## src/rtl/hazard_stall_unit_pkg.sv

```systemverilog
// Shared definitions for the hazard stall/flush controller.
//   stallState_t : FSM state encodings
//   REG_ZERO     : architectural zero register, never a hazard source
package hazard_stall_unit_pkg;

    typedef enum logic [1:0] {
        RUN        = 2'd0,
        LOAD_STALL = 2'd1,
        MEM_WAIT   = 2'd2
    } stallState_t;

    localparam logic [4:0] REG_ZERO = 5'd0;

endpackage

```

## src/rtl/hazard_stall_unit_load_use_detect.sv

```systemverilog
// Purely combinational load-use hazard compare.
// Ports:
//   idExMemRead  in  1  instruction in EX is a load
//   idExRt       in  5  load destination register
//   ifIdRs       in  5  ID source rs
//   ifIdRt       in  5  ID source rt
//   ifIdUsesRt   in  1  ID instruction actually reads rt
//   loadUse      out 1  ID instruction needs the load result next cycle
module load_use_detect
    import hazard_stall_unit_pkg::*;
(
    input  logic       idExMemRead,
    input  logic [4:0] idExRt,
    input  logic [4:0] ifIdRs,
    input  logic [4:0] ifIdRt,
    input  logic       ifIdUsesRt,
    output logic       loadUse
);

    // rt only counts when the ID instruction really reads it, otherwise an
    // I-type destination field would cause false stalls.
    assign loadUse = idExMemRead && (idExRt != REG_ZERO) &&
                     ((idExRt == ifIdRs) || (ifIdUsesRt && (idExRt == ifIdRt)));

endmodule

```

## src/rtl/hazard_stall_unit.sv

```systemverilog
// Stall/flush controller for the hazards forwarding cannot resolve:
// load-use bubbles, data-memory wait freezes and taken-branch flushes.
// Ports:
//   clk, rst_n           clock and synchronous active-low reset
//   ID_EX_MemRead/RegisterRt, IF_ID_RegisterRs/Rt, IF_ID_UsesRt : load-use inputs
//   EX_MEM_MemReq, mem_ready : data memory handshake
//   branch_taken         branch resolved taken in EX
//   pc_write, IF_ID_Write     front-end enables
//   ID_EX_Bubble, IF_ID_Flush controls for bubble insertion / squash
//   pipe_freeze          hold ID/EX, EX/MEM, MEM/WB
//   mem_timeout          sticky, memory wait exceeded MAX_WAIT cycles
//   stall_count          saturating count of cycles with pc_write low
//
// state      | meaning
// RUN        | normal flow; may start a freeze, flush or load-use stall
// LOAD_STALL | single bubble cycle after a load-use hit
// MEM_WAIT   | pipeline frozen until mem_ready
module hazard_stall_unit
    import hazard_stall_unit_pkg::*;
#(
    parameter int CNT_W    = 32,
    parameter int MAX_WAIT = 16
)
(
    input  logic             clk,
    input  logic             rst_n,
    input  logic             ID_EX_MemRead,
    input  logic [4:0]       ID_EX_RegisterRt,
    input  logic [4:0]       IF_ID_RegisterRs,
    input  logic [4:0]       IF_ID_RegisterRt,
    input  logic             IF_ID_UsesRt,
    input  logic             EX_MEM_MemReq,
    input  logic             mem_ready,
    input  logic             branch_taken,
    output logic             pc_write,
    output logic             IF_ID_Write,
    output logic             ID_EX_Bubble,
    output logic             IF_ID_Flush,
    output logic             pipe_freeze,
    output logic             mem_timeout,
    output logic [CNT_W-1:0] stall_count
);

    localparam int WAIT_W = $clog2(MAX_WAIT + 1);
    localparam logic [WAIT_W-1:0] WAIT_MAX = WAIT_W'(MAX_WAIT);

    stallState_t       stateQ, stateD;
    logic [WAIT_W-1:0] waitCntQ, waitCntD;
    logic              brPendQ, brPendD;
    logic              timeoutQ, timeoutD;
    logic [CNT_W-1:0]  stallCntQ;

    logic loadUse;
    logic memStall;
    logic branchEff;
    logic pcWr, ifIdWr, bubble, flush, freeze;

    load_use_detect uLoadUse (
        .idExMemRead (ID_EX_MemRead),
        .idExRt      (ID_EX_RegisterRt),
        .ifIdRs      (IF_ID_RegisterRs),
        .ifIdRt      (IF_ID_RegisterRt),
        .ifIdUsesRt  (IF_ID_UsesRt),
        .loadUse     (loadUse)
    );

    assign memStall  = EX_MEM_MemReq && !mem_ready;
    // A branch that arrived together with a freeze is replayed as a flush
    // in the first unfrozen cycle.
    assign branchEff = branch_taken || brPendQ;

    always_comb begin
        stateD   = stateQ;
        waitCntD = waitCntQ;
        brPendD  = brPendQ;
        timeoutD = timeoutQ;
        pcWr     = 1'b1;
        ifIdWr   = 1'b1;
        bubble   = 1'b0;
        flush    = 1'b0;
        freeze   = 1'b0;

        case (stateQ)
            RUN, LOAD_STALL: begin
                if (memStall) begin
                    freeze   = 1'b1;
                    pcWr     = 1'b0;
                    ifIdWr   = 1'b0;
                    brPendD  = branchEff;
                    waitCntD = '0;
                    stateD   = MEM_WAIT;
                end else if (branchEff) begin
                    // Squashes any load-use victim, so no stall is needed.
                    flush   = 1'b1;
                    bubble  = 1'b1;
                    brPendD = 1'b0;
                    stateD  = RUN;
                end else if ((stateQ == RUN) && loadUse) begin
                    pcWr   = 1'b0;
                    ifIdWr = 1'b0;
                    bubble = 1'b1;
                    stateD = LOAD_STALL;
                end else begin
                    stateD = RUN;
                end
            end

            MEM_WAIT: begin
                freeze = 1'b1;
                pcWr   = 1'b0;
                ifIdWr = 1'b0;
                if (mem_ready) begin
                    waitCntD = '0;
                    stateD   = RUN;
                end else begin
                    if (waitCntQ != WAIT_MAX) begin
                        waitCntD = waitCntQ + 1'b1;
                    end
                    timeoutD = timeoutQ || (waitCntD == WAIT_MAX);
                end
            end

            default: begin
                stateD = RUN;
            end
        endcase
    end

    always_ff @(posedge clk) begin
        if (!rst_n) begin
            stateQ    <= RUN;
            waitCntQ  <= '0;
            brPendQ   <= 1'b0;
            timeoutQ  <= 1'b0;
            stallCntQ <= '0;
        end else begin
            stateQ   <= stateD;
            waitCntQ <= waitCntD;
            brPendQ  <= brPendD;
            timeoutQ <= timeoutD;
            if (!pcWr && (stallCntQ != '1)) begin
                stallCntQ <= stallCntQ + 1'b1;
            end
        end
    end

    // While reset is held the front end runs freely and everything else is
    // quiet, independent of whatever the registers hold before the edge.
    assign pc_write     = rst_n ? pcWr   : 1'b1;
    assign IF_ID_Write  = rst_n ? ifIdWr : 1'b1;
    assign ID_EX_Bubble = rst_n && bubble;
    assign IF_ID_Flush  = rst_n && flush;
    assign pipe_freeze  = rst_n && freeze;
    assign mem_timeout  = rst_n && timeoutQ;
    assign stall_count  = rst_n ? stallCntQ : '0;

endmodule
```

## config.mk

```make
export PLATFORM = asap7
export DESIGN_NAME = hazard_stall_unit
export DESIGN_NICKNAME = d
export VERILOG_FILES = /design/src/rtl/hazard_stall_unit_pkg.sv /design/src/rtl/hazard_stall_unit_load_use_detect.sv /design/src/rtl/hazard_stall_unit.sv
export SDC_FILE = /design/constraint.sdc
export NUM_CORES = 1
export LEC_CHECK = 0
export ABC_AREA = 1
export BUFFER_PORTS_ARGS = -buffer_cell BUFx4_ASAP7_75t_R
export CORE_MARGIN = 1.5
export CORE_UTILIZATION = 53
export CORNER = WC
export DETAILED_ROUTE_END_ITERATION = 8
export PLACE_DENSITY = 0.86
export SLEW_MARGIN = 25
export SYNTH_ARGS = -nofsm -noshare
export SYNTH_HDL_FRONTEND = slang
export SYNTH_HIERARCHICAL = 1
export SYNTH_MINIMUM_KEEP_SIZE = 0
export SYNTH_SLANG_ARGS = --single-unit
```

## constraint.sdc

```tcl
# times in ps, capacitances in fF
create_clock -name clk -period 364 [get_ports clk]
set_input_delay 0 -clock clk [delete_from_list [all_inputs] [get_ports clk]]
set_output_delay 0 -clock clk [all_outputs]
set_load 10 [all_outputs]
```

## asap7_excerpts/config.mk

```make
# Excerpt of asap7/config.mk
# The design's config.mk overrides what is set with ?=.
export DONT_USE_CELLS          = *x1p*_ASAP7* *xp*_ASAP7*
export DONT_USE_CELLS          += SDF* ICG*
export PLACE_DENSITY ?= 0.60
export MIN_ROUTING_LAYER       ?= M2
export MIN_CLK_ROUTING_LAYER   ?= M4
export MAX_ROUTING_LAYER       ?= M7
```

## asap7_excerpts/tech.lef

```lef
# Excerpt of asap7/lef/asap7_tech_1x_201209.lef
LAYER M2
  TYPE ROUTING ;
  DIRECTION HORIZONTAL ;
  WIDTH 0.018 ;
  PITCH 0.045 0.036 ;
END M2
LAYER M3
  TYPE ROUTING ;
  DIRECTION VERTICAL ;
  PITCH 0.036 ;
  WIDTH 0.018 ;
END M3
LAYER M4
  TYPE ROUTING ;
  DIRECTION HORIZONTAL ;
  PITCH 0.048 ;
  WIDTH 0.024 ;
END M4
LAYER M5
  TYPE ROUTING ;
  DIRECTION VERTICAL ;
  PITCH 0.048 ;
  WIDTH 0.024 ;
END M5
LAYER M6
  TYPE ROUTING ;
  DIRECTION HORIZONTAL ;
  PITCH 0.064 ;
  WIDTH 0.032 ;
END M6
LAYER M7
  TYPE ROUTING ;
  DIRECTION VERTICAL ;
  PITCH 0.064 ;
  WIDTH 0.032 ;
  TYPE ROUTING ;
  DIRECTION VERTICAL ;
END M7
# Excerpt of asap7/lef/asap7sc7p5t_28_R_1x_220121a.lef
SITE asap7sc7p5t
  CLASS CORE ;
  SIZE 0.054 BY 0.270 ;
END asap7sc7p5t
```

## asap7_excerpts/setRC.tcl

```tcl
# Excerpt of asap7/setRC.tcl
# kohm/um and fF/um, for estimates until the routed wires are extracted.
set_layer_rc -layer M2 -resistance 4.62311E-02 -capacitance 1.84542E-01
set_layer_rc -layer M3 -resistance 3.63251E-02 -capacitance 1.53955E-01
set_layer_rc -layer M4 -resistance 2.03083E-02 -capacitance 1.89434E-01
set_layer_rc -layer M5 -resistance 1.93005E-02 -capacitance 1.71593E-01
set_layer_rc -layer M6 -resistance 1.18619E-02 -capacitance 1.76146E-01
set_layer_rc -layer M7 -resistance 1.25311E-02 -capacitance 1.47030E-01
set_wire_rc -signal -resistance 3.23151E-02 -capacitance 1.73323E-01
set_wire_rc -clock -resistance 5.13971E-02 -capacitance 1.44549E-01
```

## asap7_excerpts/cells.lib

```liberty
/* Parts of the Liberty data used for synthesis and timing (excerpt, values as in the source). It
   holds, for a selection of cell families, the type with the most instances after synthesis of the
   first run. Some cells of the worst setup path after layout of the first run are included. Some of
   that path's arcs have their delay table, in full. Units and nominal conditions, the same in each
   file, are given once. Other cells, attributes and tables are omitted. */
/* asap7/lib/NLDM/asap7sc7p5t_INVBUF_RVT_SS_nldm_220122.lib.gz */
library (asap7sc7p5t_INVBUF_RVT_SS_nldm_211120) {
  delay_model : table_lookup;
  capacitive_load_unit (1,ff);
  leakage_power_unit : "1pW";
  time_unit : "1ps";
  voltage_unit : "1V";
  nom_temperature : 100;
  nom_voltage : 0.63;
  operating_conditions (PVT_0P63V_100C) {
    process : 1;
    temperature : 100;
    voltage : 0.63;
  }
  cell (INVx1_ASAP7_75t_R) {
    area : 0.04374;
    leakage_power () {
      value : 707.158;
    }
    pin (Y) {
      direction : output;
      function : "!A";
    }
    pin (A) {
      direction : input;
      capacitance : 0.578766;
    }
  }
}
/* asap7/lib/NLDM/asap7sc7p5t_SEQ_RVT_SS_nldm_220123.lib */
library (asap7sc7p5t_SEQ_RVT_SS_nldm_220123) {
  lu_table_template (delay_template_7x7) {
    variable_1 : input_net_transition;
    variable_2 : total_output_net_capacitance;
  }
  cell (DFFHQNx1_ASAP7_75t_R) {
    area : 0.2916;
    leakage_power () {
      value : 3148.24;
    }
    pin (QN) {
      direction : output;
      function : "IQN";
      timing () {
        related_pin : "CLK";
        timing_sense : non_unate;
        timing_type : rising_edge;
        cell_fall (delay_template_7x7) {
          index_1 ("5, 10, 20, 40, 80, 160, 320");
          index_2 ("0.72, 1.44, 2.88, 5.76, 11.52, 23.04, 46.08");
          values ( \
            "68.9433, 77.2515, 90.3294, 109.369, 140.568, 197.644, 309.42", \
            "70.7562, 79.0601, 92.1511, 111.196, 142.39, 199.458, 311.233", \
            "74.375, 82.6789, 95.7604, 114.813, 145.952, 203.077, 314.854", \
            "81.2066, 89.5065, 102.591, 121.647, 152.842, 209.916, 321.694", \
            "91.8459, 100.137, 113.216, 132.27, 163.476, 220.554, 332.333", \
            "106.723, 115.02, 128.135, 147.19, 178.431, 235.508, 347.295", \
            "127.73, 135.986, 149.019, 168.13, 199.333, 256.593, 368.331" \
          );
        }
      }
    }
    pin (CLK) {
      direction : input;
      capacitance : 0.446638;
    }
    pin (D) {
      direction : input;
      capacitance : 0.524726;
    }
    ff (IQN,IQNN) {
      clocked_on : "CLK";
      next_state : "!D";
    }
  }
}
/* asap7/lib/NLDM/asap7sc7p5t_SIMPLE_RVT_SS_nldm_211120.lib.gz */
library (asap7sc7p5t_SIMPLE_RVT_SS_nldm_211120) {
  lu_table_template (delay_template_7x7_x1) {
    variable_1 : input_net_transition;
    variable_2 : total_output_net_capacitance;
  }
  cell (AND2x4_ASAP7_75t_R) {
    area : 0.1458;
    pin (Y) {
      direction : output;
      function : "(A * B)";
      timing () {
        related_pin : "A";
        timing_sense : positive_unate;
        timing_type : combinational;
        cell_rise (delay_template_7x7_x1) {
          index_1 ("5, 10, 20, 40, 80, 160, 320");
          index_2 ("2.88, 5.76, 11.52, 23.04, 46.08, 92.16, 184.32");
          values ( \
            "27.3919, 33.0228, 42.9784, 61.8359, 98.958, 172.923, 320.67", \
            "28.8074, 34.4233, 44.3912, 63.2481, 100.374, 174.34, 322.089", \
            "31.4045, 37.017, 46.9902, 65.8586, 102.986, 176.957, 324.707", \
            "36.2145, 41.8296, 51.7108, 70.5687, 107.699, 181.669, 329.418", \
            "43.5079, 49.3034, 59.4126, 78.4046, 115.534, 189.513, 337.258", \
            "53.7755, 59.8472, 70.2144, 89.2796, 126.575, 200.518, 348.321", \
            "67.4174, 74.0384, 84.812, 104.13, 141.229, 215.27, 363.259" \
          );
        }
      }
    }
    pin (A) {
      direction : input;
      capacitance : 0.952813;
    }
    pin (B) {
      direction : input;
      capacitance : 0.914873;
    }
  }
  cell (NAND2x1_ASAP7_75t_R) {
    area : 0.08748;
    leakage_power () {
      value : 1019.9;
    }
    pin (Y) {
      direction : output;
      function : "(!A) + (!B)";
    }
    pin (A) {
      direction : input;
      capacitance : 0.924899;
    }
    pin (B) {
      direction : input;
      capacitance : 0.924444;
    }
  }
  cell (NOR2x1_ASAP7_75t_R) {
    area : 0.08748;
    leakage_power () {
      value : 1352.53;
    }
    pin (Y) {
      direction : output;
      function : "(!A * !B)";
      timing () {
        related_pin : "B";
        timing_sense : negative_unate;
        timing_type : combinational;
        cell_rise (delay_template_7x7_x1) {
          index_1 ("5, 10, 20, 40, 80, 160, 320");
          index_2 ("0.72, 1.44, 2.88, 5.76, 11.52, 23.04, 46.08");
          values ( \
            "12.1889, 16.9342, 26.1668, 44.5129, 81.1016, 154.208, 300.317", \
            "13.4956, 18.2622, 27.5688, 45.9378, 82.7083, 155.675, 301.895", \
            "16.5138, 21.2471, 30.6211, 48.9933, 85.4895, 158.619, 304.702", \
            "20.4932, 26.8619, 36.9603, 55.316, 91.9271, 164.929, 310.919", \
            "25.4163, 33.7926, 47.462, 68.3238, 104.858, 177.894, 323.032", \
            "30.898, 42.3245, 60.5409, 88.2329, 130.883, 203.894, 349.498", \
            "36.5327, 51.5052, 75.9461, 112.316, 169.817, 256.109, 400.973" \
          );
        }
      }
    }
    pin (A) {
      direction : input;
      capacitance : 0.940205;
    }
    pin (B) {
      direction : input;
      capacitance : 0.955654;
    }
  }
}
```

Use of the excerpt's cells after synthesis of the first run:

Instances and area
* NOR2x1: number 115, area of all instances 10.060 µm²
* NAND2x1: number 76, area of all instances 6.648 µm²
* INVx1: number 43, area of all instances 1.881 µm²
* DFFHQNx1: number 41, area of all instances 11.956 µm²
* AND2x4: number 2, area of all instances 0.292 µm²
* other types (24): number 170, area of all instances 20.587 µm²
* total: number 447, area of all instances 51.424 µm²

Cell delays on the worst setup path of the routed design of the first run:

Loads are pin plus wire capacitance. Wire resistance can move a delay away from a plain table lookup.

* path kind: flip-flop to flip-flop
* clock arrival at the launching flip-flop: 88.5 ps

Arc by arc
* DFFHQNx1: arc CLK->QN, transitions rise->fall, wire delay to the input 0.0 ps, input slew 72.0 ps, load capacitance 3.10 fF, cell delay 112.5 ps, arrival at the output 201.0 ps
* NOR2x1: arc A->Y, transitions fall->rise, wire delay to the input 0.3 ps, input slew 57.6 ps, load capacitance 3.12 fF, cell delay 42.7 ps, arrival at the output 243.9 ps
* NAND2x2: arc B->Y, transitions rise->fall, wire delay to the input 0.3 ps, input slew 57.5 ps, load capacitance 2.15 fF, cell delay 22.8 ps, arrival at the output 267.1 ps
* NOR2x1: arc B->Y, transitions fall->rise, wire delay to the input 0.1 ps, input slew 25.5 ps, load capacitance 1.91 fF, cell delay 25.9 ps, arrival at the output 293.1 ps
* AND2x4: arc A->Y, transitions rise->rise, wire delay to the input 0.1 ps, input slew 36.5 ps, load capacitance 7.28 fF, cell delay 43.3 ps, arrival at the output 336.6 ps
* AOI21x1: arc A1->Y, transitions rise->fall, wire delay to the input 1.0 ps, input slew 34.3 ps, load capacitance 4.38 fF, cell delay 37.0 ps, arrival at the output 374.6 ps
* INVx3: arc A->Y, transitions fall->rise, wire delay to the input 0.3 ps, input slew 51.7 ps, load capacitance 5.66 fF, cell delay 32.5 ps, arrival at the output 407.3 ps
* BUFx6f: arc A->Y, transitions rise->rise, wire delay to the input 0.7 ps, input slew 40.3 ps, load capacitance 6.64 fF, cell delay 37.1 ps, arrival at the output 445.1 ps
* NAND2x2: arc B->Y, transitions rise->fall, wire delay to the input 0.9 ps, input slew 23.4 ps, load capacitance 1.71 fF, cell delay 15.2 ps, arrival at the output 461.1 ps
* AOI21x1: arc A1->Y, transitions fall->rise, wire delay to the input 0.3 ps, input slew 20.2 ps, load capacitance 1.23 fF, cell delay 21.5 ps, arrival at the output 482.9 ps

* data arrival time: 483.1 ps
* required time: 428.1 ps
* slack: -55.0 ps

==> out/metrics.csv, run 1 <==
stage;metric;value;unit
outcome;failing checks;setup timing;
critical_path;CP max stage cell;DFFHQNx1;
timing;Pins Over Slew Limit;0;
critical_path;critical-path cell list;NOR2x1 -> NAND2x2 -> NOR2x1 -> AND2x4 -> AOI21x1 -> INVx3 -> BUFx6f -> NAND2x2 -> AOI21x1;
cells_and_area;Post-Layout Cell Count;738;
timing;relative slew slack;63.5;%
critical_path;FF-to-FF setup slack;-55;ps
timing;fin worst setup slack;-55.0;ps
die;Die Area;165;um^2
synthesis;mapped cell area;51.4;um^2
critical_path;R2R Path End;stallCntQ[30]$_SDFFE_PN0P_;
synthesis;Synth Net Count;469;
cells_and_area;Finished Core Util;81.7;%
power_and_ir_drop;Peak supply drop;2300;uV
synthesis;top cells by area, synth;DFFHQNx1 (23%), NOR2x1 (20%), NAND2x1 (13%);
timing;Tcrit/Tclk final;115;%
synthesis;Post-synth top cells;NOR2x1 (115), NAND2x1 (76), INVx1 (43), DFFHQNx1 (41), AOI21x1 (33);
critical_path;Setup Crit Path Kind;flop to flop;
synthesis;Synth Flop Type;DFFHQNx1;
synthesis;post-synthesis cell type with the largest combined area;DFFHQNx1;
critical_path;startpoint types;flop;
min_path;Hold Crit Depth;4;
place;Post-DP Area;67.2;um^2
synthesis;Synth top area share;23.2;%
cells_and_area;Final #Nets;687;
cts;worst skew pair latency;89;ps
critical_path;CP Max Fanout;6;
timing;maximum clock frequency;2.39;GHz
critical_path;CP required;428;ps
critical_path;largest stage delay on the critical path;112;ps
detailed_routing;Total Wirelength;1690;um
synthesis;Seq/Total Area, Yosys;23.2;%
grt;GR Overflow Total;0;
cts;CTS Sinks;41;
cts;H-tree levels;2;
timing;worst clock skew;10.0;ps
place;DP Wirelength;957;um
cts;clock transition at the registers of the reported paths;72;ps
detailed_routing;drt initial violations;33;
grt;vias in the first global route;4670;
cells_and_area;fill cell count;343;
critical_path;reg2reg start;stallCntQ[14]$_SDFFE_PN0P_;
timing;Min Hold Slack;9.27;ps
grt;Tot GR Track Use;11.3;%
power_and_ir_drop;PwrDens;3210;mW/mm^2
min_path;Hold Path End;waitCntQ[4]$_SDFFE_PN0P_;
power_and_ir_drop;leak pwr;1190;nW
synthesis;cell count after synthesis;447;
critical_path;Worst Setup End Kind;flop;
detailed_routing;first drt pass iteration count;3;
cells_and_area;Layout area overhead;51.8;%
place;GP Congestion;0.575;
grt;first-pass GRT wire length;2390;um
synthesis;Netlist cell types;29;
place;placed cells;670;
critical_path;family with the most delay on the worst path;simple AND/OR/NAND/NOR gates;
cts;CTS tree;done;
cells_and_area;ANT cells;0;
synthesis;Avg Synthesized Cell Area;0.115;um^2
cts;CTS root buffer;BUFx2;
critical_path;reg2reg path depth;9;
cells_and_area;fin area;78.1;um^2
timing;Least-Margin Pin Slew;117;ps
outcome;status;finished, violations left;
detailed_routing;DR WL/cell;2.29;um
die;Starting Density;53.8;%
synthesis;most common cell in the synthesized netlist;NOR2x1;
synthesis;Async SR Flop Fraction;0;%
detailed_routing;DRC;0;
critical_path;worst path arrival time;483;ps
die;Die X;12.9;um
cells_and_area;ratio of cells with drive above 1 in the final layout;51.1;%
die;I/O pin total;60;
detailed_routing;DRT antenna net count;0;
detailed_routing;via/cell ratio;6.64;
die;Die Y;12.9;um
timing;post-route minimum period;419;ps
place;IO buf count;59;
die;FP Rows;36;
flow_run;Max-cap violations;0;
timing;# setup viols final;41;
synthesis;flop and latch count out of synthesis;41;
timing;Final Hold Vio Count;0;
detailed_routing;vias after detailed routing;4897;
power_and_ir_drop;total power;0.251;mW
cts;CTS Buffer Depth;2;
die;Core ar.;95.5;um^2
critical_path;Buf+Inv Stages, Crit Path;2;
timing;unrepaired setup endpoints after global routing;true;
synthesis;synth warn;33;
min_path;hold path startpoint;rst_n;
cts;total CTS buffers;5;
min_path;Worst Hold Class;input port to flop;
grt;pin count of the biggest net entering global routing;20;
-- cell usage in the layout (no fill, tap or decap), drive strengths merged --
cell    netlist  final
AND2         18     21
BUF          15    229
NAND3        11     11
AND4          1      1
OA211         1      1
OAI21        26     26
NOR3          7      7
NOR2        124    124
INV          45     47
AO21          8      8
OR3           3      3
OR2           1      1
OA21          7      7
NAND2        80     80
AOI21        33     33
DFFHQN       41     41
AOI211        1      1
XOR2         14     14
AND3         10     10
XNOR2         1      1
-- worst min-delay path, stage by stage --
cell	delay, ps
BUFx2	23
BUFx4	40
INVx3	42
AOI21x1	23
-- repair_timing --
action | CTS | global route
setup buffers | 32 | 21
resized for setup | 79 | 37
gates cloned | 3 | 0
pin swaps | 47 | 44
hold buffers | 12 | 0
setup endpoints to repair | 37 | 43
endpoints found under the hold margin | 9 | 0
-- power by group --
| part | switching [mW] | internal [mW] |
|---|---|---|
| sequential | 0.000836 | 0.106 |
| clock | 0.0407 | 0.0353 |
| combinational | 0.0361 | 0.0309 |
-- registers in the layout (all words and copies together) (netlist names) --
register	cells
waitCntQ	5
brPendQ	1
stallCntQ	32
timeoutQ	1
stateQ	2
-- per-stage QoR --
step                setup WS, ps  setup TNS, ps
floorplan                  -52.2          -1389
global placement           -45.2           -876
detailed placement         -47.7          -1074
CTS                        -36.1           -673
global route               -69.4          -1927
finish                     -55.0          -1481
-- area by class of cell --
| class | instances | area (um^2) | area share (%) |
|---|---|---|---|
| clock inverter | 2 | 0.175 | 0.224 |
| clock buffer | 6 | 0.802 | 1.03 |
| multi-input combinational | 349 | 39.6 | 50.7 |
| tap | 72 | 2.10 | 2.69 |
| sequential | 41 | 12.0 | 15.3 |
| timing repair buffer | 223 | 21.2 | 27.2 |
| inverter | 45 | 2.22 | 2.84 |
-- cell families (layout without fill, tap and decap cells) --
logic type	after synthesis	count (layout)	share of synthesized area, %
DFF	41	41	23.2
AOI/OAI and AO/OA	76	76	16.7
xor gates and xnor gates	15	15	4.93
buffers and inverters	60	276	7.46
and+or+nand+nor	255	258	47.7
-- metal layers --
layer,vias to the layer above,share of wire [%],track usage [%],wire length (um)
M1,1812,-,-,-
M2,2613,31,21.6,529
M3,401,54,26.7,916
M4,71,11,3.13,181
M5,0,3.9,2.67,66
M6,0,0,0,0
M7,-,0,0,0
-- worst max-delay path by stage --
stage | start | to | slack, ps | depth (start not counted)
finish | stallCntQ[14]$_SDFFE_PN0P_ | stallCntQ[30]$_SDFFE_PN0P_ | -55 | 9
global route | stateQ[0]$_SDFFE_PN0P_ | pc_write | -69 | 7
CTS | stateQ[1]$_SDFFE_PN0P_ | ID_EX_Bubble | -36 | 7
detailed placement | ID_EX_RegisterRt[3] | stallCntQ[0]$_SDFFE_PN0P_ | -48 | 13
global placement | stallCntQ[8]$_SDFFE_PN0P_ | stallCntQ[15]$_SDFFE_PN0P_ | -45 | 9
floorplan | stateQ[1]$_SDFFE_PN0P_ | stallCntQ[0]$_SDFFE_PN0P_ | -52 | 8
(Power assumes the default switching activity.)
==> run 2, diff against run 1 <==
Settings changed: GPL_TIMING_DRIVEN set to 0, REMOVE_ABC_BUFFERS set to 1.
==> run 2 against run 1 <==
  * Clock power fell by 27%
  * Critical path type is now flop to output port
  * Wire length fell by 11%
  * Largest cell class unchanged
  * Global-route usage fell by 1.6 points
  * Clock-buffer cell count fell by 1
  * Critical endpoint is now pc_write
  * The run still ends with setup timing unresolved
  * Total power fell by 11%
==> out/metrics.csv, run 2 (synthesis results as in run 1) <==
stage;metric;value;unit
timing;# setup viols final;37;
grt;GR Overflow Total;0;
die;I/O pin total;60;
die;Starting Density;53.8;%
min_path;Hold Crit Depth;4;
min_path;Worst Hold Class;input port to flop;
cells_and_area;Regs by FF count;stallCntQ (32), waitCntQ (5), stateQ (2);
critical_path;worst path arrival time;414;ps
timing;unrepaired setup endpoints after global routing;true;
timing;Final Hold Vio Count;0;
outcome;failing checks;setup timing;
place;pre-CTS setup slack;-270;ps
power_and_ir_drop;Peak supply drop;1630;uV
cells_and_area;FF/Latch Area;12.0;um^2
cells_and_area;max reg flops;32;
timing;fin worst setup slack;-50.4;ps
critical_path;CP max stage cell;DFFHQNx1;
detailed_routing;vias after detailed routing;4572;
timing;Pins Over Slew Limit;0;
cells_and_area;area of the multi-input gates;39.0;um^2
cells_and_area;ratio of cells with drive above 1 in the final layout;45.0;%
timing;Tcrit/Tclk final;114;%
power_and_ir_drop;PwrDens;3070;mW/mm^2
cts;CTS Sinks;41;
critical_path;largest stage delay on the critical path;101;ps
min_path;Hold Path End;brPendQ$_SDFFE_PN0P_;
critical_path;reg2reg start;stallCntQ[2]$_SDFFE_PN0P_;
detailed_routing;M2 WL;478;um
cells_and_area;most common cell after layout, fill and taps aside;NOR2x1;
cells_and_area;fill cell count;363;
detailed_routing;WL M3;833;um
detailed_routing;M4 Routed Length;139;um
critical_path;CP Max Fanout;3;
timing;Min Hold Slack;8.08;ps
cts;CTS root buffer;BUFx2;
critical_path;critical-path cell list;INVx1 -> NOR2x2 -> AOI21x1 -> NAND2x2 -> BUFx6f -> NAND2x2 -> BUFx6f;
outcome;status;finished, violations left;
flow_run;Max-cap violations;0;
cts;CTS Buffer Depth;2;
detailed_routing;DRC;0;
timing;maximum clock frequency;2.41;GHz
cells_and_area;Post-Layout Cell Count;690;
die;Die Area;165;um^2
timing;worst clock skew;9.14;ps
timing;post-route minimum period;414;ps
critical_path;reg2reg path depth;8;
grt;pin count of the biggest net entering global routing;23;
place;IO buf count;59;
grt;Tot GR Track Use;9.68;%
cts;total CTS buffers;5;
timing;Least-Margin Pin Slew;234;ps
place;GP Congestion;0.556;
die;Die X;12.9;um
die;Die Y;12.9;um
detailed_routing;drt initial violations;39;
detailed_routing;first drt pass iteration count;4;
cells_and_area;Final #Nets;639;
detailed_routing;DR WL/cell;2.18;um
critical_path;startpoint types;flop;
cells_and_area;Layout area overhead;41.1;%
place;DP Wirelength;780;um
detailed_routing;top layer in use;M7;
cells_and_area;most frequent cells in the layout;NOR2x1 (98), BUFx2 (71), NAND2x1 (54);
grt;first-pass GRT wire length;2060;um
critical_path;R2R Path End;stallCntQ[29]$_SDFFE_PN0P_;
cells_and_area;Top reg by flops;stallCntQ;
cells_and_area;ANT cells;0;
cts;worst skew pair latency;87;ps
cells_and_area;Finished Core Util;75.9;%
critical_path;Worst Setup End Kind;output port;
cts;CTS tree;done;
place;placed cells;565;
critical_path;WP depth;7;
die;Core ar.;95.5;um^2
timing;relative slew slack;27.0;%
grt;vias in the first global route;4212;
critical_path;Buf+Inv Stages, Crit Path;3;
detailed_routing;via/cell ratio;6.63;
cts;clock transition at the registers of the reported paths;72;ps
die;FP Rows;36;
critical_path;CP required;364;ps
critical_path;FF-to-FF setup slack;-50;ps
critical_path;family with the most delay on the worst path;buffers and inverters;
power_and_ir_drop;leak pwr;1050;nW
min_path;hold path startpoint;rst_n;
critical_path;Setup Crit Path Kind;flop to output port;
cts;H-tree levels;2;
detailed_routing;DRT antenna net count;0;
detailed_routing;Total Wirelength;1500;um
run 2: cell type report:
class                   instances  area share [%]
repair buffers                176            23.1
well taps                      72            2.89
clock inverters                 3           0.362
inverters                      45            2.91
clock buffers                   5           0.503
multi-input cells             348            53.7
flip-flops and latches         41            16.5
run 2: worst max path at each step:
stage	startpoint	endpoint	slack (ps)
floorplan	rst_n	ID_EX_Bubble	-261
global placement	rst_n	ID_EX_Bubble	-431
detailed placement	ID_EX_RegisterRt[2]	stallCntQ[0]$_SDFFE_PN0P_	-270
CTS	stateQ[1]$_SDFFE_PN0P_	stallCntQ[5]$_SDFFE_PN0P_	-33
global route	stateQ[0]$_SDFFE_PN0P_	pc_write	-69
finish	stateQ[0]$_SDFFE_PN0P_	pc_write	-50
run 2: routing by layer:
metal	up-vias	global-route usage, %
M1	1715	-
M2	2469	19.0
M3	324	22.8
M4	60	2.79
M5	2	1.68
M6	2	0
M7	-	0
run 2: repair_timing:
action / CTS / global route
endpoints found under the hold margin: 25 / 0
pin swaps: 24 / 33
setup buffers: 86 / 19
hold buffers: 11 / 0
endpoints found under the setup margin: 37 / 38
gates cloned: 2 / 0
gates resized for setup: 63 / 35
run 2: power breakdown:
group	switching (mW)	internal (mW)	leakage, nW	total, mW
Sequential	0.000958	0.106	103	0.107
Clock	0.0408	0.0149	8.96	0.0558
Combinational	0.0332	0.0262	939	0.0604
Total	0.0750	0.147	1050	0.223
run 2: metrics by stage:
| step | cell area (um^2) | power (mW) | TNS (ps) |
|---|---|---|---|
| after floorplan | 49.7 | 0.140 | -11299 |
| final | 72.5 | 0.223 | -1450 |
| after global placement | 57.8 | 0.153 | -18515 |
| after CTS | 69.3 | 0.216 | -798 |
| after global routing | 72.5 | 0.227 | -1866 |
| after detailed placement | 58.3 | 0.155 | -4772 |
run 2: tightest hold or removal path, cell delays in order:
cell	delay [ps]
BUFx2	23
BUFx4	47
AND3x1	29
BUFx2	27
==> run 3, diff against run 2 <==
Settings changed: CORE_UTILIZATION 53 to 30, PLACE_DENSITY 0.86 to 0.52.
==> run 3 against run 2 <==
  * The flow still finishes with violations (setup timing)
  * Cell count up 2.9%
  * Worst hold slack better by 1.1 ps
  * Total power up 14%
  * Clock skew down 3.9 ps
  * Setup slack better by 12 ps
  * Critical endpoint is now stallCntQ[29]$_SDFFE_PN0P_
  * Largest power group unchanged
  * Clock-buffer cell count up 1
  * Highest routed layer is now M5
  * Fmax up 3.0%
  * Critical path type is now flop to flop
  * Wire length down 14%
==> out/metrics.csv, run 3 (synthesis results as in run 1) <==
stage;metric;value;unit
detailed_routing;WL M3;652;um
timing;relative slew slack;55.9;%
detailed_routing;first drt pass iteration count;4;
cells_and_area;Regs by FF count;stallCntQ (32), waitCntQ (5), stateQ (2);
cells_and_area;ANT cells;0;
critical_path;Setup Crit Path Kind;flop to flop;
place;placed cells;589;
cells_and_area;Final #Nets;635;
detailed_routing;drt initial violations;35;
die;Starting Density;30.4;%
critical_path;worst path arrival time;467;ps
place;DP Wirelength;858;um
critical_path;CP required;429;ps
detailed_routing;via/cell ratio;5.77;
cells_and_area;Finished Core Util;43.8;%
power_and_ir_drop;Peak supply drop;1990;uV
place;IO buf count;59;
grt;pin count of the biggest net entering global routing;19;
grt;Tot GR Track Use;5.96;%
critical_path;CP Max Fanout;7;
grt;grt peak-use layer;M2;
grt;M4 usage;2.43;%
cells_and_area;most frequent cells in the layout;NOR2x1 (101), BUFx2 (73), BUFx4 (59);
timing;Least-Margin Pin Slew;141;ps
die;Core ar.;169;um^2
timing;# setup viols final;37;
timing;post-route minimum period;403;ps
timing;unrepaired setup endpoints after global routing;true;
timing;Tcrit/Tclk final;111;%
grt;vias in the first global route;3971;
grt;M3 usage;12.3;%
die;Die Y;16.1;um
critical_path;family with the most delay on the worst path;flip-flops;
flow_run;Max-cap violations;0;
detailed_routing;Total Wirelength;1290;um
die;Die X;16.1;um
critical_path;startpoint types;flop;
timing;worst clock skew;5.28;ps
outcome;failing checks;setup timing;
cells_and_area;Top reg by flops;stallCntQ;
grt;M2 GRT Util;12.9;%
place;GP Congestion;0.516;
outcome;status;finished, violations left;
detailed_routing;DRT antenna net count;0;
critical_path;largest stage delay on the critical path;114;ps
grt;GR Overflow Total;0;
cts;H-tree levels;2;
detailed_routing;DRC;0;
timing;fin worst setup slack;-38.5;ps
cts;worst skew pair latency;86;ps
power_and_ir_drop;PwrDens;3430;mW/mm^2
critical_path;Worst Setup End Kind;flop;
min_path;Worst Hold Class;input port to flop;
critical_path;CP dominant cell by count;AOI21x1;
cts;CTS root buffer;BUFx4;
cells_and_area;max reg flops;32;
die;Die Area;259;um^2
die;FP Rows;48;
detailed_routing;vias after detailed routing;4098;
cts;CTS Sinks;41;
cells_and_area;fill cell count;886;
timing;Pins Over Slew Limit;0;
critical_path;CP max stage cell;DFFHQNx1;
cts;CTS Buffer Depth;2;
power_and_ir_drop;total power;0.254;mW
cells_and_area;Post-Layout Cell Count;710;
cts;clock transition at the registers of the reported paths;41;ps
cells_and_area;most common cell after layout, fill and taps aside;NOR2x1;
timing;maximum clock frequency;2.48;GHz
critical_path;Buf+Inv Stages, Crit Path;4;
cells_and_area;Layout area overhead;44.2;%
cts;CTS tree;done;
cells_and_area;ratio of cells with drive above 1 in the final layout;45.1;%
critical_path;critical-path cell list;NOR2x2 -> AOI21x1 -> NAND2x2 -> BUFx6f -> INVx6 -> AOI21x1 -> INVx3 -> BUFx12f -> NAND2x1 -> AOI21x1;
grt;first-pass GRT wire length;1990;um
cts;total CTS buffers;5;
timing;Final Hold Vio Count;0;
power_and_ir_drop;leak pwr;1070;nW
detailed_routing;M4 Routed Length;101;um
die;I/O pin total;60;
detailed_routing;DR WL/cell;1.82;um
detailed_routing;M2 WL;516;um
-- run 3: cell types whose count changed in the layout (fill, tap and decap cells not counted), sizes merged --
cell	previous run	this run
AND2	20	21
BUF	181	177
INV	48	47
-- run 3: per-layer routing --
layer  vias to the layer above  share of wire [%]
M7                           -                  0
M3                         143                 50
M5                           0                1.9
M6                           0                  0
M4                          27                7.8
M1                        1707                  -
M2                        2221                 40
-- run 3: timing repair --
| item | CTS | global route |
|---|---|---|
| setup buffers | 66 | 34 |
| gates resized for setup | 59 | 53 |
| cloned | 3 | 2 |
| pin swaps | 35 | 35 |
| hold buffers | 11 | 0 |
| setup endpoints to repair | 37 | 41 |
| endpoints found under the hold margin | 15 | 0 |
-- run 3: path summary, 6_finish.rpt --
kind / from / end / slack, ps / cells past startpoint
min: EX_MEM_MemReq / stateQ[1]$_SDFFE_PN0P_ / 9 / 4
max reg2reg: stateQ[1]$_SDFFE_PN0P_ / stallCntQ[29]$_SDFFE_PN0P_ / -39 / 10
max: stateQ[1]$_SDFFE_PN0P_ / stallCntQ[29]$_SDFFE_PN0P_ / -39 / 10
min reg2reg: stallCntQ[31]$_SDFFE_PN0P_ / stallCntQ[31]$_SDFFE_PN0P_ / 89 / 1
-- run 3: cell type report --
class,count,area [um^2],share of cell area [%]
Clock inverter,2,0.175,0.236
Sequential cell,41,12.0,16.1
Timing Repair Buffer,171,16.8,22.7
Tap cell,96,2.80,3.77
Inverter,45,2.20,2.97
Multi-Input combinational cell,349,39.2,52.9
Clock buffer,6,0.948,1.28
-- run 3: through the flow --
| stage | area (um^2) | TNS, ps | setup slack, ps | hold WS, ps |
|---|---|---|---|---|
| final | 74.2 | -973 | -38.5 | 9.16 |
| after global routing | 74.2 | -1627 | -57.9 | 4.16 |
| after CTS | 69.0 | -916 | -37.7 | 5.60 |
| after detailed placement | 59.0 | -4896 | -277 | 58.5 |
| after global placement | 58.5 | -19978 | -456 | 57.0 |
| after floorplan | 49.7 | -11299 | -261 | 0.540 |
-- run 3: tightest hold or removal path, cell delays in order --
cell	delay [ps]
BUFx2	23
BUFx4	38
AND3x1	26
OA21x2	35
-- run 3: report_power, final --
group          internal [mW]  switching [mW]  total (mW)
sequential             0.105        0.000960       0.107
combinational         0.0293          0.0339      0.0642
clock                 0.0434          0.0402      0.0836
